<file path="src/rtl/uart_pkg.sv">
// Shared types and helpers for the configurable UART receiver.
// Holds the FSM state encoding, tick-counter sizing and the 3-sample vote.
package uart_pkg;

  typedef enum logic [2:0] {
    ST_IDLE   = 3'd0,
    ST_START  = 3'd1,
    ST_DATA   = 3'd2,
    ST_PARITY = 3'd3,
    ST_STOP   = 3'd4
  } state_t;

  function automatic int tcnt_width(input int ovs);
    return $clog2(ovs);
  endfunction

  function automatic logic maj3(input logic a, input logic b, input logic c);
    return (a & b) | (a & c) | (b & c);
  endfunction

endpackage

</file>
<file path="src/rtl/uart_rx_sampler.sv">
// RX line conditioning: 2-flop synchroniser and a 3-sample majority vote
// taken around mid-bit. bit_value is meaningful on tick OVS/2+1.
module uart_rx_sampler
  import uart_pkg::*;
#(
  parameter int OVS = 16,
  parameter int TW  = 4
) (
  input  logic          i_clk,
  input  logic          i_reset,
  input  logic          i_tick,
  input  logic          i_rx,
  input  logic [TW-1:0] tcnt,
  output logic          rx_s,
  output logic          bit_value
);

  localparam logic [TW-1:0] T_SMP_A = TW'(OVS/2 - 1);
  localparam logic [TW-1:0] T_SMP_B = TW'(OVS/2);

  logic [1:0] sync_r;
  logic       smp_a_r;
  logic       smp_b_r;

  // Synchroniser and the two early vote samples; the third sample is live rx_s.
  always_ff @(posedge i_clk) begin
    if (i_reset) begin
      sync_r  <= 2'b11;
      smp_a_r <= 1'b1;
      smp_b_r <= 1'b1;
    end else begin
      sync_r <= {sync_r[0], i_rx};
      if (i_tick && (tcnt == T_SMP_A)) smp_a_r <= sync_r[1];
      if (i_tick && (tcnt == T_SMP_B)) smp_b_r <= sync_r[1];
    end
  end

  assign rx_s      = sync_r[1];
  assign bit_value = maj3(smp_a_r, smp_b_r, rx_s);

endmodule

</file>
<file path="src/rtl/uart_rx_cfg.sv">
// Configurable UART receiver: start/data/parity/stop FSM with framing,
// parity and break reporting. Completes at mid last-stop-bit to re-arm early.
module uart_rx_cfg
  import uart_pkg::*;
#(
  parameter int NB_DATA    = 8,
  parameter int OVS        = 16,
  parameter int PARITY_EN  = 0,
  parameter int PARITY_ODD = 0,
  parameter int NB_STOP    = 1
) (
  input  logic               i_clk,
  input  logic               i_reset,
  input  logic               i_tick,
  input  logic               i_rx,
  output logic [NB_DATA-1:0] o_rx_data,
  output logic               o_rx_done,
  output logic               o_parity_err,
  output logic               o_frame_err,
  output logic               o_break
);

  localparam int              TW      = tcnt_width(OVS);
  localparam int              BW      = $clog2(NB_DATA);
  localparam logic [TW-1:0]   T_VOTE  = TW'(OVS/2 + 1);
  localparam logic [TW-1:0]   T_LAST  = TW'(OVS - 1);
  localparam logic [BW-1:0]   B_LAST  = BW'(NB_DATA - 1);
  localparam logic            S_LAST  = (NB_STOP == 2);
  localparam logic            PAR_EN  = (PARITY_EN != 0);
  localparam logic            PAR_ODD = (PARITY_ODD != 0);
  localparam state_t          ST_POST = PAR_EN ? ST_PARITY : ST_STOP;

  state_t               state_r, state_s;
  logic [TW-1:0]        tcnt_r, tcnt_s;
  logic [BW-1:0]        bit_cnt_r, bit_cnt_s;
  logic                 stop_cnt_r, stop_cnt_s;
  logic [NB_DATA-1:0]   shreg_r, shreg_s;
  logic                 par_bit_r, par_bit_s;
  logic                 par_err_r, par_err_s;
  logic                 stop_zero_r, stop_zero_s;
  logic                 stop_one_r, stop_one_s;
  logic [NB_DATA-1:0]   data_r, data_s;
  logic                 done_r, done_s;
  logic                 perr_r, perr_s;
  logic                 ferr_r, ferr_s;
  logic                 brk_r, brk_s;
  logic                 rx_s, bit_value_s;
  logic                 tick_vote_s, tick_end_s;

  uart_rx_sampler #(.OVS(OVS), .TW(TW)) u_sampler (
    .i_clk     (i_clk),
    .i_reset   (i_reset),
    .i_tick    (i_tick),
    .i_rx      (i_rx),
    .tcnt      (tcnt_r),
    .rx_s      (rx_s),
    .bit_value (bit_value_s)
  );

  assign tick_vote_s = i_tick && (tcnt_r == T_VOTE);
  assign tick_end_s  = i_tick && (tcnt_r == T_LAST);

  // Next-state, frame datapath and completion outputs.
  always_comb begin
    state_s     = state_r;
    bit_cnt_s   = bit_cnt_r;
    stop_cnt_s  = stop_cnt_r;
    shreg_s     = shreg_r;
    par_bit_s   = par_bit_r;
    par_err_s   = par_err_r;
    stop_zero_s = stop_zero_r;
    stop_one_s  = stop_one_r;
    data_s      = data_r;
    perr_s      = perr_r;
    ferr_s      = ferr_r;
    brk_s       = brk_r;
    done_s      = 1'b0;
    if (i_tick) begin
      tcnt_s = (tcnt_r == T_LAST) ? {TW{1'b0}} : tcnt_r + TW'(1'b1);
    end else begin
      tcnt_s = tcnt_r;
    end
    case (state_r)
      ST_IDLE: begin
        tcnt_s      = {TW{1'b0}};
        bit_cnt_s   = {BW{1'b0}};
        stop_cnt_s  = 1'b0;
        par_bit_s   = 1'b0;
        par_err_s   = 1'b0;
        stop_zero_s = 1'b0;
        stop_one_s  = 1'b0;
        if (!rx_s) state_s = ST_START;
        else       state_s = ST_IDLE;
      end
      ST_START: begin
        if (tick_vote_s && bit_value_s) begin
          state_s = ST_IDLE;
          tcnt_s  = {TW{1'b0}};
        end else if (tick_end_s) begin
          state_s = ST_DATA;
        end else begin
          state_s = ST_START;
        end
      end
      ST_DATA: begin
        if (tick_vote_s) shreg_s = {bit_value_s, shreg_r[NB_DATA-1:1]};
        else             shreg_s = shreg_r;
        if (tick_end_s) begin
          if (bit_cnt_r == B_LAST) begin
            bit_cnt_s = {BW{1'b0}};
            state_s   = ST_POST;
          end else begin
            bit_cnt_s = bit_cnt_r + BW'(1'b1);
          end
        end else begin
          bit_cnt_s = bit_cnt_r;
        end
      end
      ST_PARITY: begin
        if (tick_vote_s) begin
          par_bit_s = bit_value_s;
          par_err_s = (^shreg_r) ^ bit_value_s ^ PAR_ODD;
        end else begin
          par_bit_s = par_bit_r;
        end
        if (tick_end_s) state_s = ST_STOP;
        else            state_s = ST_PARITY;
      end
      ST_STOP: begin
        if (tick_vote_s) begin
          stop_zero_s = stop_zero_r | ~bit_value_s;
          stop_one_s  = stop_one_r | bit_value_s;
          // Last stop bit: publish the frame now rather than at bit end.
          if (stop_cnt_r == S_LAST) begin
            data_s  = shreg_r;
            perr_s  = PAR_EN & par_err_r;
            ferr_s  = stop_zero_r | ~bit_value_s;
            brk_s   = (shreg_r == {NB_DATA{1'b0}}) & ~stop_one_r & ~bit_value_s
                      & ~(PAR_EN & par_bit_r);
            done_s  = 1'b1;
            state_s = ST_IDLE;
            tcnt_s  = {TW{1'b0}};
          end else begin
            state_s = ST_STOP;
          end
        end else if (tick_end_s) begin
          stop_cnt_s = 1'b1;
        end else begin
          stop_cnt_s = stop_cnt_r;
        end
      end
      default: begin
        state_s = ST_IDLE;
        tcnt_s  = {TW{1'b0}};
      end
    endcase
  end

  // State, datapath and output registers.
  always_ff @(posedge i_clk) begin
    if (i_reset) begin
      state_r     <= ST_IDLE;
      tcnt_r      <= {TW{1'b0}};
      bit_cnt_r   <= {BW{1'b0}};
      stop_cnt_r  <= 1'b0;
      shreg_r     <= {NB_DATA{1'b0}};
      par_bit_r   <= 1'b0;
      par_err_r   <= 1'b0;
      stop_zero_r <= 1'b0;
      stop_one_r  <= 1'b0;
      data_r      <= {NB_DATA{1'b0}};
      done_r      <= 1'b0;
      perr_r      <= 1'b0;
      ferr_r      <= 1'b0;
      brk_r       <= 1'b0;
    end else begin
      state_r     <= state_s;
      tcnt_r      <= tcnt_s;
      bit_cnt_r   <= bit_cnt_s;
      stop_cnt_r  <= stop_cnt_s;
      shreg_r     <= shreg_s;
      par_bit_r   <= par_bit_s;
      par_err_r   <= par_err_s;
      stop_zero_r <= stop_zero_s;
      stop_one_r  <= stop_one_s;
      data_r      <= data_s;
      done_r      <= done_s;
      perr_r      <= perr_s;
      ferr_r      <= ferr_s;
      brk_r       <= brk_s;
    end
  end

  assign o_rx_data    = data_r;
  assign o_rx_done    = done_r;
  assign o_parity_err = perr_r;
  assign o_frame_err  = ferr_r;
  assign o_break      = brk_r;

endmodule

</file>
<file path="config.mk">
export PLATFORM = ihp-sg13g2
export DESIGN_NAME = uart_rx_cfg
export DESIGN_NICKNAME = d
export VERILOG_FILES = /design/src/rtl/uart_pkg.sv /design/src/rtl/uart_rx_sampler.sv /design/src/rtl/uart_rx_cfg.sv
export SDC_FILE = /design/constraint.sdc
export NUM_CORES = 1
export LEC_CHECK = 0
export ABC_AREA = 0
export BUFFER_PORTS_ARGS = -buffer_cell sg13g2_buf_2
export CAP_MARGIN = 20
export CORE_UTILIZATION = 40
export CTS_CLUSTER_SIZE = 5
export DETAILED_ROUTE_END_ITERATION = 7
export PLACE_DENSITY = 0.63
export SKIP_LAST_GASP = 1
export SLEW_MARGIN = 20
export SYNTH_ARGS = -nofsm -noshare
export SYNTH_HDL_FRONTEND = slang
export SYNTH_SLANG_ARGS = --single-unit
export TNS_END_PERCENT = 5
</file>
<file path="constraint.sdc">
create_clock -name i_clk -period 1.9 [get_ports i_clk]
set_input_delay 0.19 -clock i_clk [delete_from_list [all_inputs] [get_ports i_clk]]
set_output_delay 0.19 -clock i_clk [all_outputs]
set_load 0.02 [all_outputs]
</file>
* Word-level counts from Yosys, hierarchy flattened
Index checks and enable logic that the tools add are counted.
** Storage, ports and cells
- Register bits after elaboration :: 36
- Output and inout bits :: 12
- Word-level logic and storage cells :: 87
** Operators by class
- Reduce and logical (&&, ||, !) cells :: 17
- Add/subtract/negate cells :: 2
- Multiplexer cells :: 26
- Equality and inequality tests :: 14
- Bitwise gates (word level) :: 14
** Operator list (count)
- 3-bit 2-to-1 mux :: 7
- 4-bit 2-to-1 mux :: 5
- 3-bit one-hot mux with 5 select lines :: 1
- 4-bit equality test (second input constant) :: 3
- 4-bit one-hot mux with 3 select lines :: 1
- 2-bit inequality test (second input constant) :: 5
- 3-bit AND reduction :: 3
- 8-bit zero test :: 1
- 3-bit by 2-bit equality test with 1-bit output (second input constant) :: 2
- 3-bit equality test (second input constant) :: 2
- 1-bit 2-to-1 mux :: 6
- 1-bit one-hot mux with 2 select lines :: 3
- 3-bit one-hot mux with 2 select lines :: 1
- 2-bit AND reduction :: 3
- 1-bit AND :: 5
- 1-bit logical AND :: 5
- 1-bit NOT :: 5
- 4-bit by 1-bit adder with 4-bit output (second input constant) :: 1
- 4-bit by 3-bit equality test with 1-bit output (second input constant) :: 1
- 2-bit 2-to-1 mux :: 2
- 1-bit OR :: 4
- 2-bit nonzero test :: 2
- 3-bit by 1-bit adder with 3-bit output (second input constant) :: 1
- 3-bit by 1-bit equality test with 1-bit output (second input constant) :: 1
- 3 further kinds :: 3

* Depth between registers and ports, before layout
Gate-level depths: netlist (run 1).
- Word-level depth :: 7
- Mapped depth :: 7
- Depth with buffers taken out :: 5

* Hierarchy
A second synthesis (run 1) with hierarchy kept.
** Unflattened totals
- Cell total of the unflattened synthesis :: 182
- Area, all modules :: 3342.1 µm²
** By module, submodules not included
- uart_rx_cfg :: cells an instance 163, area each 2995.5 µm², instances 1
- uart_rx_sampler :: cells an instance 19, area each 346.6 µm², instances 1

* Least setup slack after synthesis (run 1)
Ideal clock, no wire load.
- Path type :: reg2reg
- Start point :: register tcnt_r[0]
- End point :: register state_r[2]
- Data arrival time :: 889 ps
- Setup time :: 139 ps
- Stages on the path, launching flop included :: 7
- Data required time :: 1761 ps
- Buffers on the path :: 2
- Period minus slack after synthesis :: 1028 ps
- Path slack :: 872 ps
- Cells stage by stage :: dfrbpq_1 and4_1 buf_4 and2_1 buf_4 nand4_1 a221oi_1
** Between the ends
- Word-level cells in the longest chain between the ends :: 4
- Elaborated cells between the ends (all ways) :: 9
** Ends and longest elaborated chain
- start, declared :: line uart_rx_cfg.sv:34 : logic [TW-1:0] tcnt_r, tcnt_s;
- start signal, assigned :: line uart_rx_cfg.sv:163 : tcnt_r <= {TW{1'b0}};
- start signal, assigned :: line uart_rx_cfg.sv:178 : tcnt_r <= tcnt_s;
- 4-bit equality test, on equally long branches :: line uart_rx_cfg.sv:61, uart_rx_cfg.sv:60
- 1-bit logical AND, on equally long branches :: line uart_rx_cfg.sv:61, uart_rx_cfg.sv:60
- 3-bit 2-to-1 mux or 2-bit inequality test (tied branches)
- 3-bit one-hot mux with 5 select lines or 3-bit AND reduction (tied branches)
- end signal, assigned :: line uart_rx_cfg.sv:177 : state_r <= state_s;
- end, declared :: line uart_rx_cfg.sv:33 : state_t state_r, state_s;
Several ways; a longest one is shown, not always the timed one.
A chain may end at the register's enable or synchronous reset.

* Worst setup path in the final report (run 1)
- Start point :: register tcnt_r[1]
- End point :: register tcnt_r[3]
** Between the ends
- Word-level cells in the longest chain between the ends :: 6
- Elaborated cells between the ends (all ways) :: 11
** Ends and longest elaborated chain
- 4-bit by 1-bit adder with 4-bit output or 4-bit equality test (tied branches) :: line uart_rx_cfg.sv:79 : tcnt_s = (tcnt_r == T_LAST) ? {TW{1'b0}} : tcnt_r + TW'(1'b1);
- 4-bit 2-to-1 mux :: line uart_rx_cfg.sv:79
- 4-bit 2-to-1 mux :: line uart_rx_cfg.sv:78 : if (i_tick) begin
- 4-bit 2-to-1 mux :: line uart_rx_cfg.sv:134 : if (stop_cnt_r == S_LAST) begin
- 4-bit 2-to-1 mux :: line uart_rx_cfg.sv:130 : if (tick_vote_s) begin
- 4-bit one-hot mux with 3 select lines * :: line uart_rx_cfg.sv:83 : case (state_r)
Every way passes the cells marked *; elsewhere a longest branch is shown, timed or not.

==> results.txt, run 1 <==
----------------------------------------------------
[Logic synthesis]
  Top-area cell type share of the netlist area ... 54.2%
  Largest area contributor in the synthesized netlist ... sg13g2_dfrbpq_1
  Leading register cell type out of synthesis ... sg13g2_dfrbpq_1
  Leading cell types by total area after synthesis ... sg13g2_dfrbpq_1 54%, sg13g2_nand2_1 8.0%, sg13g2_a21oi_1 6.1%, sg13g2_nor3_1 3.3%, sg13g2_nor2_1 3.1%
  Syn. warnings ... 1
  Flop and latch count out of synthesis ... 36
  Synthesized area ... 0.00325 mm²
  Cells after synthesis ... 194
  Number of distinct library cells after synthesis ... 32
  Mapped Avg Cell Area ... 16.8 µm²
  Sequential fraction of the synthesis area ... 54.2%
  Top cell types by occurrence after synthesis ... 36 x sg13g2_dfrbpq_1, 36 x sg13g2_nand2_1, 22 x sg13g2_a21oi_1

[Global route]
  Global-route wire length before repair ... 8.30 mm
  Pin count of the biggest net entering global routing ... 9
  Grt ovf ... 0
  Antenna violations before repair ... 0
  Via count of the first global-routing pass ... 1493
  Global router's overall resource usage ... 4.80%

[STA]
  Worst Slack Setup Final ... 0.593 ns
  Max-fanout violation count ... 0
  Slew HR ... 85.5%
  Worst clock skew on the final layout ... 0.00491 ns
  Post-Route Setup TNS ... 0 ns
  Number of pins exceeding their max-slew limit in the final report ... 0
  RSZ-0062 raised after global routing ... no
  Maximum operating frequency ... 765 MHz
  Hold Fails Final Rpt ... 0
  Actual transition at the worst max-transition pin ... 0.362 ns
  Final cycle utilization of the critical path ... 68.8%
  Post-layout min period ... 1.31 ns
  Final setup viols ... 0

[Placed design]
  Quantity of I/O buffers inserted on ports ... 14
  Placer's final routability congestion estimate ... 0.460
  Worst setup slack after placement ... 0.607 ns
  Post-detailed-placement half-perimeter wirelength ... 3.71 mm

[Power]
  Switching part of the total power ... 14.4%
  Overall power ... 1410 µW
  Leakage power of the design ... 0.265 µW
  Worst voltage drop across the vdd grid ... 0.00319 V
  Total net switching power ... 202 µW
  Combinational cell fraction of total power ... 2.2%
  Power density of the placed cells ... 382 mW/mm²
  Internal cell power ... 1200 µW
  Sequential cell fraction of total power ... 72.4%
  Clock power frac ... 25.3%

[Finish]
  Count of filler cells inserted in the layout ... 481
  Area grow syn2layout ... 13.4%
  Final-stage net count ... 255
  Register area ... 0.00176 mm²
  Area of the multi-input gates ... 0.00127 mm²
  Diode insertion count for antenna repair ... 0
  Share of post-route cells with drive strength above 1 ... 12.6%

[Detailed routing]
  Detailed Routing Iterations Pass 1 ... 4
  Drc violations ... 0
  Total vias in the final route ... 1386
  Ratio of routed vias to standard cells ... 5.48
  DRT Wirelength ... 4.90 mm
  Number of design-rule violations left by the first detailed-router iteration ... 90
  Number of routed nets with antenna violations ... 0
  Wire length per cell after detailed routing ... 19.4 µm

[Die]
  Ports ... 16
  Area inside the core boundary ... 0.00780 mm²
  Effective utilization at floorplan ... 41.7%
  Row count ... 23
  Number of well taps ... 0
  Chip height ... 125 µm
  Area of the die ... 0.0157 mm²
  DIE WIDTH ... 125 µm

[Worst setup path]
  Startpoint Class ... register
  Kind of cell adding the most delay to the critical path ... simple AND/OR/NAND/NOR gates
  Critical path arrival ... 1.41 ns
  Worst-path cell with the longest stage delay ... sg13g2_nand4_1
  List of cells traversed by the critical path ... nor2_2 > nand4_1 > buf_1 > or2_2 > a221oi_1 > nor3_1
  Reg2Reg Setup Slack ... 0.59 ns
  Stages on worst setup path ... 6
  Critical Path Sink Type ... register
  Path depth of the worst reg2reg path ... 6
  Worst Path Required ... 2.00 ns
  Combined buffer and inverter count along the critical path ... 1
  Kind of critical path ... reg2reg
  Highest fanout seen on the critical path ... 8
  Critical Path Max Stage Delay ... 0.26 ns

[Clocking]
  Post-CTS Resized ... 0
  Clock tree root buffer cell ... sg13g2_buf_4
  CTS H-tree lvls ... 3
  Setup Fix Bufs, Post-CTS ... 0
  Cts-stage hold buffer count ... 0
  Insertion delay of the later-clocked pin in the worst-skew pair ... 0.23 ns
  CTS tree ... done
  Number of clock sinks ... 36
  Clock transition at path regs ... 0.04 ns
  Number of buffers created by CTS ... 9
  Clock buffer depth ... 2

[Hold path]
  Worst hold path class ... in2reg
  Cells on Worst Hold Path ... 2

[Status]
  Run status ... finished clean

[Run]
  Maxcap violations ... 0

----------------------------------------------------
-- sequential cells by signal, summed over array words and instances (netlist names), 2 cells and up --
register,cells
shreg_r,8
bit_cnt_r,3
u_sampler.sync_r,2
o_rx_data,8
state_r,3
tcnt_r,4
-- metal layers --
layer	vias up	wire length (µm)	GRT usage, %	part of all wire, %
Metal1	764	-	-	-
Metal2	614	2430	11.4	50
Metal3	8	2400	8.15	49
Metal4	0	67	0	1.4
Metal5	-	0	0	0
-- power by group through the flow --
stage                     logic [µW]  registers [µW]  clock network [µW]
after CTS                       30.4            1020                 368
after global placement          30.7            1030                   0
after floorplan                 23.1            1030                   0
final                           31.4            1020                 357
after global routing            36.3            1020                 402
after detailed placement        30.3            1030                   0
-- logic make-up after synthesis --
logic type      synth area share [%]
flops                           54.2
buf+inv                         6.25
xor+xnor                        1.79
compound gates                  11.8
mux                            0.558
other cells                    0.446
simple gates                    24.9
-- layout make-up --
class | instances | share of cell area [%]
clock inverter | 4 | 0.591
sequential | 36 | 47.8
timing repair buffer | 24 | 5.41
tie | 37 | 7.28
multi-input combinational | 137 | 34.4
inverter | 6 | 0.886
clock buffer | 9 | 3.54
-- final timing paths --
check | start | endpoint
worst min-delay path | i_rx | u_sampler.sync_r[0]$_SDFF_PP1_
worst max register to register | tcnt_r[1]$_SDFF_PP0_ | tcnt_r[3]$_SDFF_PP0_
worst min register to register | u_sampler.sync_r[0]$_SDFF_PP1_ | u_sampler.sync_r[1]$_SDFF_PP1_
worst max-delay path | tcnt_r[1]$_SDFF_PP0_ | tcnt_r[3]$_SDFF_PP0_
-- placed cells by master, fill, tap and decap left out, types with 3 or more instances in the layout --
master           count
sg13g2_nand4_1       5
sg13g2_a21o_1        4
sg13g2_a21oi_1      22
sg13g2_buf_2        14
sg13g2_nor2_1       14
sg13g2_buf_1        10
sg13g2_a22oi_1       3
sg13g2_dfrbpq_1     36
sg13g2_nand2_1      36
sg13g2_nor2_2        3
sg13g2_or2_1         3
sg13g2_o21ai_1       8
sg13g2_tiehi        36
sg13g2_buf_4         9
sg13g2_nor2b_1       3
sg13g2_nor4_1        3
sg13g2_inv_1        10
sg13g2_nor3_1       12
-- per-stage QoR --
stage	area, µm²	hold WS (ns)	instances	util, %
after floorplan	3510	0.264	229	-
after global placement	3530	0.270	240	45.3
after detailed placement	3530	0.279	240	45.3
after CTS	3690	0.120	253	47.2
after global routing	3690	0.109	253	47.2
final	3690	0.127	253	47.2
(Power assumes the default switching activity.)
==> run 2, diff against run 1 <==
==> constraint.sdc (replaced) <==
create_clock -name i_clk -period 1.4 [get_ports i_clk]
set_input_delay 0.14 -clock i_clk [delete_from_list [all_inputs] [get_ports i_clk]]
set_output_delay 0.14 -clock i_clk [all_outputs]
set_load 0.02 [all_outputs]
==> run 2 against run 1 <==
Worst setup slack worse by 0.44 ns. Non-clock buffer count grew 3. Design area up 0.59%. Via count grew 4.2%. Combinational power up 38%. Core utilization up 0.28 points. Largest power group unchanged.
==> results.txt, run 2 (same netlist as run 1, synthesis figures left out) <==
----------------------------------------------------
[STA]
  Final cycle utilization of the critical path ... 89.4% (was 68.8%)
  Maximum operating frequency ... 799 MHz (was 765 MHz)
  Max-fanout violation count ... 0 (unchanged)
  Worst clock skew on the final layout ... 0.00526 ns (was 0.00491 ns)
  Number of pins exceeding their max-slew limit in the final report ... 0 (unchanged)
  Post-layout min period ... 1.25 ns (was 1.31 ns)
  Post-Route Setup TNS ... 0 ns (unchanged)
  RSZ-0062 raised after global routing ... no (unchanged)
  Hold Fails Final Rpt ... 0 (unchanged)
  Actual transition at the worst max-transition pin ... 0.344 ns (was 0.362 ns)
  Final setup viols ... 0 (unchanged)
  Slew HR ... 86.3% (was 85.5%)

[Global route]
  Via count of the first global-routing pass ... 1457 (was 1493)
  Grt ovf ... 0 (unchanged)
  Global router's overall resource usage ... 5.05% (was 4.80%)
  Global-route wire length before repair ... 8.68 mm (was 8.30 mm)
  Pin count of the biggest net entering global routing ... 9 (unchanged)
  Antenna violations before repair ... 0 (unchanged)

[Power]
  Sequential cell fraction of total power ... 72.3% (was 72.4%)
  Worst voltage drop across the vdd grid ... 0.00395 V (was 0.00319 V)
  Clock power frac ... 25.4% (was 25.3%)
  Total net switching power ... 278 µW (was 202 µW)
  Combinational cell fraction of total power ... 2.3% (was 2.2%)
  Power density of the placed cells ... 516 mW/mm² (was 382 mW/mm²)
  Leakage power of the design ... 0.265 µW (about the same)
  Internal cell power ... 1630 µW (was 1200 µW)
  Switching part of the total power ... 14.5% (was 14.4%)

[Detailed routing]
  Wire length per cell after detailed routing ... 20.0 µm (was 19.4 µm)
  DRT Wirelength ... 5.11 mm (was 4.90 mm)
  Total vias in the final route ... 1444 (was 1386)
  Drc violations ... 0 (unchanged)
  Number of design-rule violations left by the first detailed-router iteration ... 104 (was 90)
  Number of routed nets with antenna violations ... 0 (unchanged)
  Detailed Routing Iterations Pass 1 ... 4 (unchanged)
  Ratio of routed vias to standard cells ... 5.64 (was 5.48)

[Finish]
  Area grow syn2layout ... 14.1% (was 13.4%)
  Final core utilization ... 47.5% (was 47.2%)
  Count of filler cells inserted in the layout ... 483 (was 481)
  Final-stage net count ... 258 (was 255)
  Highest-count cells in the layout ignoring fill and taps ... 36 x sg13g2_nand2_1, 36 x sg13g2_dfrbpq_1, 36 x sg13g2_tiehi (unchanged)
  Share of post-route cells with drive strength above 1 ... 12.5% (was 12.6%)
  Diode insertion count for antenna repair ... 0 (unchanged)

[Placed design]
  Quantity of I/O buffers inserted on ports ... 14 (unchanged)
  Post-detailed-placement half-perimeter wirelength ... 3.84 mm (was 3.71 mm)
  Placer's final routability congestion estimate ... 0.469 (was 0.460)

[Clocking]
  Insertion delay of the later-clocked pin in the worst-skew pair ... 0.22 ns (was 0.23 ns)
  Cts-stage hold buffer count ... 0 (unchanged)
  Clock transition at path regs ... 0.04 ns (about the same)
  Clock tree root buffer cell ... sg13g2_buf_4 (unchanged)
  Clock buffer depth ... 2 (unchanged)
  Number of buffers created by CTS ... 9 (unchanged)
  CTS tree ... done (unchanged)
  CTS H-tree lvls ... 3 (unchanged)
  Post-CTS Resized ... 0 (unchanged)
  Number of clock sinks ... 36 (unchanged)
  Setup Fix Bufs, Post-CTS ... 0 (unchanged)

[Worst setup path]
  Kind of critical path ... reg2reg (unchanged)
  Crit Reg-Reg Startpoint ... tcnt_r[1]$_SDFF_PP0_ (unchanged)
  Worst Path Required ... 1.50 ns (was 2.00 ns)
  Highest fanout seen on the critical path ... 7 (was 8)
  Reg2Reg Setup Slack ... 0.15 ns (was 0.59 ns)
  Path depth of the worst reg2reg path ... 6 (unchanged)
  Critical path arrival ... 1.35 ns (was 1.41 ns)
  Critical Path Sink Type ... register (unchanged)
  Startpoint Class ... register (unchanged)
  Reg-to-reg endpoint ... tcnt_r[3]$_SDFF_PP0_ (unchanged)
  Critical Path Sink ... tcnt_r[3]$_SDFF_PP0_ (unchanged)
  Beginning of the critical path ... tcnt_r[1]$_SDFF_PP0_ (unchanged)

[Status]
  Run status ... finished clean (unchanged)

[Die]
  Number of well taps ... 0 (unchanged)
  DIE WIDTH ... 125 µm (unchanged)
  Chip height ... 125 µm (unchanged)
  Effective utilization at floorplan ... 41.7% (unchanged)
  Area inside the core boundary ... 0.00780 mm² (unchanged)
  Area of the die ... 0.0157 mm² (unchanged)
  Ports ... 16 (unchanged)
  Row count ... 23 (unchanged)

[Hold path]
  Worst hold path class ... in2reg (unchanged)

[Run]
  Maxcap violations ... 0 (unchanged)

----------------------------------------------------
[run 2: cell types whose count changed in the layout (fill, tap and decap cells not counted)]
cell,change
sg13g2_buf_1,+3
[run 2: metal layers]
metal   wire length [µm]  track usage (%)  part of all wire (%)  vias up
Metal5                 0                0                     0        -
Metal4                80           0.0913                   1.6        0
Metal3              2310             8.13                    45       22
Metal2              2720             12.5                    53      649
Metal1                 -                -                     -      773
[run 2: power groups by stage]
stage	Combinational, µW	Clock (µW)	Sequential [µW]
after floorplan	31.3	0	1400
after global placement	41.9	0	1400
after detailed placement	42.2	0	1400
after CTS	42.2	512	1380
after global routing	50.3	558	1380
final	43.3	487	1380
[run 2: stage by stage]
stage / power (µW) / instance area (µm²) / hold slack, ns / std cells / setup slack [ns]
after global placement: 1440 / 3560 / 0.268 / 243 / 0.252
after CTS: 1940 / 3710 / 0.0747 / 256 / 0.159
after floorplan: 1430 / 3510 / 0.245 / 229 / 0.372
after global routing: 1990 / 3710 / 0.0638 / 256 / 0.0455
after detailed placement: 1440 / 3560 / 0.276 / 243 / 0.179
final: 1910 / 3710 / 0.0840 / 256 / 0.149
[run 2: how the worst min path moves through the flow]
stage	startpoint	to	slack [ns]	cells past startpoint
floorplan	i_rx	u_sampler.sync_r[0]$_SDFF_PP1_	0.25	1
global placement	u_sampler.sync_r[0]$_SDFF_PP1_	u_sampler.sync_r[1]$_SDFF_PP1_	0.27	1
detailed placement	u_sampler.sync_r[0]$_SDFF_PP1_	u_sampler.sync_r[1]$_SDFF_PP1_	0.28	1
CTS	i_rx	u_sampler.sync_r[0]$_SDFF_PP1_	0.07	2
global route	i_rx	u_sampler.sync_r[0]$_SDFF_PP1_	0.06	2
finish	i_rx	u_sampler.sync_r[0]$_SDFF_PP1_	0.08	2
[run 2: critical path, stage by stage (launching register included)]
cell	delay, ns
sg13g2_dfrbpq_1	0.22
sg13g2_nor2_2	0.08
sg13g2_nand4_1	0.22
sg13g2_buf_1	0.18
sg13g2_or2_2	0.16
sg13g2_a221oi_1	0.18
sg13g2_nor3_1	0.09
[run 2: layout make-up]
class	count	area [µm²]	area share (%)
tie	37	269	7.24
inverter	6	32.7	0.881
multi-input combinational	137	1270	34.2
timing repair buffer	27	221	5.97
clock inverter	4	21.8	0.587
sequential	36	1760	47.6
clock buffer	9	131	3.52
==> run 3, diff against run 2 <==
--- a/config.mk
+++ b/config.mk
@@ -12,6 +12,7 @@
 export CTS_CLUSTER_SIZE = 5
 export DETAILED_ROUTE_END_ITERATION = 7
 export PLACE_DENSITY = 0.63
+export REMOVE_ABC_BUFFERS = 1
 export SKIP_LAST_GASP = 1
 export SLEW_MARGIN = 20
 export SYNTH_ARGS = -nofsm -noshare
==> run 3 against run 2 <==
Hold slack gained 0.0035 ns. Critical path type unchanged. Register-to-register slack gained 0.02 ns. Sequential cell count is the same.
==> results.txt, run 3 (same netlist as run 1, synthesis figures left out) <==
----------------------------------------------------
[Worst setup path]
  Critical Path Sink Type ... register (unchanged)
  Startpoint Class ... register (unchanged)
  Highest fanout seen on the critical path ... 8 (was 7)
  Critical Path Max Stage Delay ... 0.22 ns (about the same)
  Worst Path Required ... 1.50 ns (about the same)
  Critical path arrival ... 1.33 ns (was 1.35 ns)
  Path depth of the worst reg2reg path ... 6 (unchanged)
  Combined buffer and inverter count along the critical path ... 1 (unchanged)
  Stages on worst setup path ... 6 (unchanged)
  Kind of critical path ... reg2reg (unchanged)
  Crit Reg-Reg Startpoint ... tcnt_r[1]$_SDFF_PP0_ (unchanged)
  Reg-to-reg endpoint ... tcnt_r[1]$_SDFF_PP0_ (was tcnt_r[3]$_SDFF_PP0_)
  Reg2Reg Setup Slack ... 0.17 ns (was 0.15 ns)
  Worst-path cell with the longest stage delay ... sg13g2_nand4_1 (was sg13g2_dfrbpq_1)
  List of cells traversed by the critical path ... nor2_2 > nand4_1 > buf_1 > or2_2 > a221oi_1 > nor3_1 (unchanged)
  Kind of cell adding the most delay to the critical path ... simple AND/OR/NAND/NOR gates (unchanged)

[Detailed routing]
  Detailed Routing Iterations Pass 1 ... 4 (unchanged)
  Ratio of routed vias to standard cells ... 5.30 (was 5.64)
  Routed wire length on Metal4 ... 76 µm (was 80 µm)
  DRT Wirelength ... 4.75 mm (was 5.11 mm)
  Number of routed nets with antenna violations ... 0 (unchanged)
  Wire length per cell after detailed routing ... 18.6 µm (was 20.0 µm)
  Total vias in the final route ... 1351 (was 1444)
  Routed Metal3 length ... 2.11 mm (was 2.31 mm)
  Number of design-rule violations left by the first detailed-router iteration ... 72 (was 104)
  Drc violations ... 0 (unchanged)
  Routed length on Metal2 ... 2.57 mm (was 2.72 mm)

[Clocking]
  Setup Fix Bufs, Post-CTS ... 0 (unchanged)
  CTS tree ... done (unchanged)
  Clock buffer depth ... 2 (unchanged)
  Post-CTS Resized ... 0 (unchanged)
  Number of buffers created by CTS ... 9 (unchanged)
  Insertion delay of the later-clocked pin in the worst-skew pair ... 0.22 ns (about the same)
  Number of clock sinks ... 36 (unchanged)
  CTS H-tree lvls ... 3 (unchanged)
  Cts-stage hold buffer count ... 0 (unchanged)
  Clock transition at path regs ... 0.04 ns (about the same)
  Clock tree root buffer cell ... sg13g2_buf_4 (unchanged)

[Finish]
  Count of filler cells inserted in the layout ... 480 (was 483)
  Highest-count cells in the layout ignoring fill and taps ... 36 x sg13g2_nand2_1, 36 x sg13g2_dfrbpq_1, 36 x sg13g2_tiehi (unchanged)
  Area grow syn2layout ... 13.8% (was 14.1%)
  Diode insertion count for antenna repair ... 0 (unchanged)
  Share of post-route cells with drive strength above 1 ... 12.5% (about the same)
  Final Non-Filler Cells ... 255 (was 256)
  Final-stage net count ... 257 (was 258)

[Die]
  Ports ... 16 (unchanged)
  Chip height ... 125 µm (unchanged)
  Area of the die ... 0.0157 mm² (unchanged)
  Area inside the core boundary ... 0.00780 mm² (unchanged)
  Effective utilization at floorplan ... 41.7% (unchanged)
  Number of well taps ... 0 (unchanged)
  Row count ... 23 (unchanged)
  DIE WIDTH ... 125 µm (unchanged)

[Power]
  Worst voltage drop across the vdd grid ... 0.00451 V (was 0.00395 V)
  Leakage power of the design ... 0.265 µW (about the same)
  Power density of the placed cells ... 516 mW/mm² (about the same)

[Placed design]
  Quantity of I/O buffers inserted on ports ... 14 (unchanged)
  Placer's final routability congestion estimate ... 0.439 (was 0.469)
  Post-detailed-placement half-perimeter wirelength ... 3.56 mm (was 3.84 mm)
  Cell count after placement ... 242 (was 243)

[Global route]
  Global-route wire length before repair ... 7.96 mm (was 8.68 mm)
  Antenna violations before repair ... 0 (unchanged)
  Grt ovf ... 0 (unchanged)
  Global router's overall resource usage ... 4.62% (was 5.05%)
  Pin count of the biggest net entering global routing ... 9 (unchanged)
  Via count of the first global-routing pass ... 1393 (was 1457)

[Hold path]
  Min-delay src ... i_rx (unchanged)
  Hold endpoint ... u_sampler.sync_r[0]$_SDFF_PP1_ (unchanged)
  Worst hold path class ... in2reg (unchanged)
  Cells on Worst Hold Path ... 2 (unchanged)

[Status]
  Run status ... finished clean (unchanged)

[STA]
  Slew HR ... 86.8% (was 86.3%)
  Worst clock skew on the final layout ... 0.00668 ns (was 0.00526 ns)
  RSZ-0062 raised after global routing ... no (unchanged)
  Final setup viols ... 0 (unchanged)
  Post-layout min period ... 1.23 ns (was 1.25 ns)
  Max-fanout violation count ... 0 (unchanged)
  Actual transition at the worst max-transition pin ... 0.330 ns (was 0.344 ns)
  Hold Fails Final Rpt ... 0 (unchanged)
  Number of pins exceeding their max-slew limit in the final report ... 0 (unchanged)
  Final cycle utilization of the critical path ... 87.8% (was 89.4%)
  Post-Route Setup TNS ... 0 ns (unchanged)
  Maximum operating frequency ... 813 MHz (was 799 MHz)

[Run]
  Maxcap violations ... 0 (unchanged)

----------------------------------------------------
-- run 3: per-stage QoR --
| step | utilization (%) | instance area [µm²] | hold slack (ns) | power [µW] | setup slack [ns] |
|---|---|---|---|---|---|
| after floorplan | - | 3330 | 0.193 | 1420 | 0.122 |
| after global placement | 45.5 | 3550 | 0.282 | 1440 | 0.199 |
| after detailed placement | 45.5 | 3550 | 0.281 | 1440 | 0.182 |
| after CTS | 47.4 | 3700 | 0.0779 | 1930 | 0.158 |
| after global routing | 47.4 | 3700 | 0.0631 | 1980 | 0.0215 |
| final | 47.4 | 3700 | 0.0875 | 1910 | 0.170 |
-- run 3: where the power goes --
group          internal [µW]  switching (µW)  total (µW)
logic                   11.2            31.9        43.1
registers               1380            2.94        1380
clock network            244             238         482
-- run 3: worst max path at each step --
stage | startpoint | end | slack [ns]
6_report | tcnt_r[1]$_SDFF_PP0_ | tcnt_r[1]$_SDFF_PP0_ | 0.17
5_1_grt | tcnt_r[1]$_SDFF_PP0_ | tcnt_r[3]$_SDFF_PP0_ | 0.02
4_1_cts | tcnt_r[1]$_SDFF_PP0_ | tcnt_r[1]$_SDFF_PP0_ | 0.16
3_5_place_dp | tcnt_r[1]$_SDFF_PP0_ | tcnt_r[1]$_SDFF_PP0_ | 0.18
3_3_place_gp | tcnt_r[1]$_SDFF_PP0_ | tcnt_r[3]$_SDFF_PP0_ | 0.20
2_1_floorplan | tcnt_r[1]$_SDFF_PP0_ | o_break$_SDFFE_PP0P_ | 0.12
-- run 3: layer usage --
layer | share of wire, % | track usage, % | up-vias
Metal5 | 0.063 | 0 | -
Metal3 | 44 | 7.49 | 18
Metal4 | 1.6 | 0 | 2
Metal2 | 54 | 11.5 | 560
Metal1 | - | - | 771
-- run 3: worst reg2reg max path: stages (launching register included) --
cell,delay [ns]
sg13g2_dfrbpq_1,0.21
sg13g2_nor2_2,0.08
sg13g2_nand4_1,0.22
sg13g2_buf_1,0.19
sg13g2_or2_2,0.16
sg13g2_a221oi_1,0.17
sg13g2_nor3_1,0.07
-- run 3: area by class of cell --
type,count,area [µm²],share of cell area [%]
clock buffers,9,131,3.53
clock inverters,4,21.8,0.588
inverters,6,32.7,0.882
multi-input cells,137,1270,34.3
flip-flops and latches,36,1760,47.6
tie cells,37,269,7.25
repair buffers,26,214,5.78
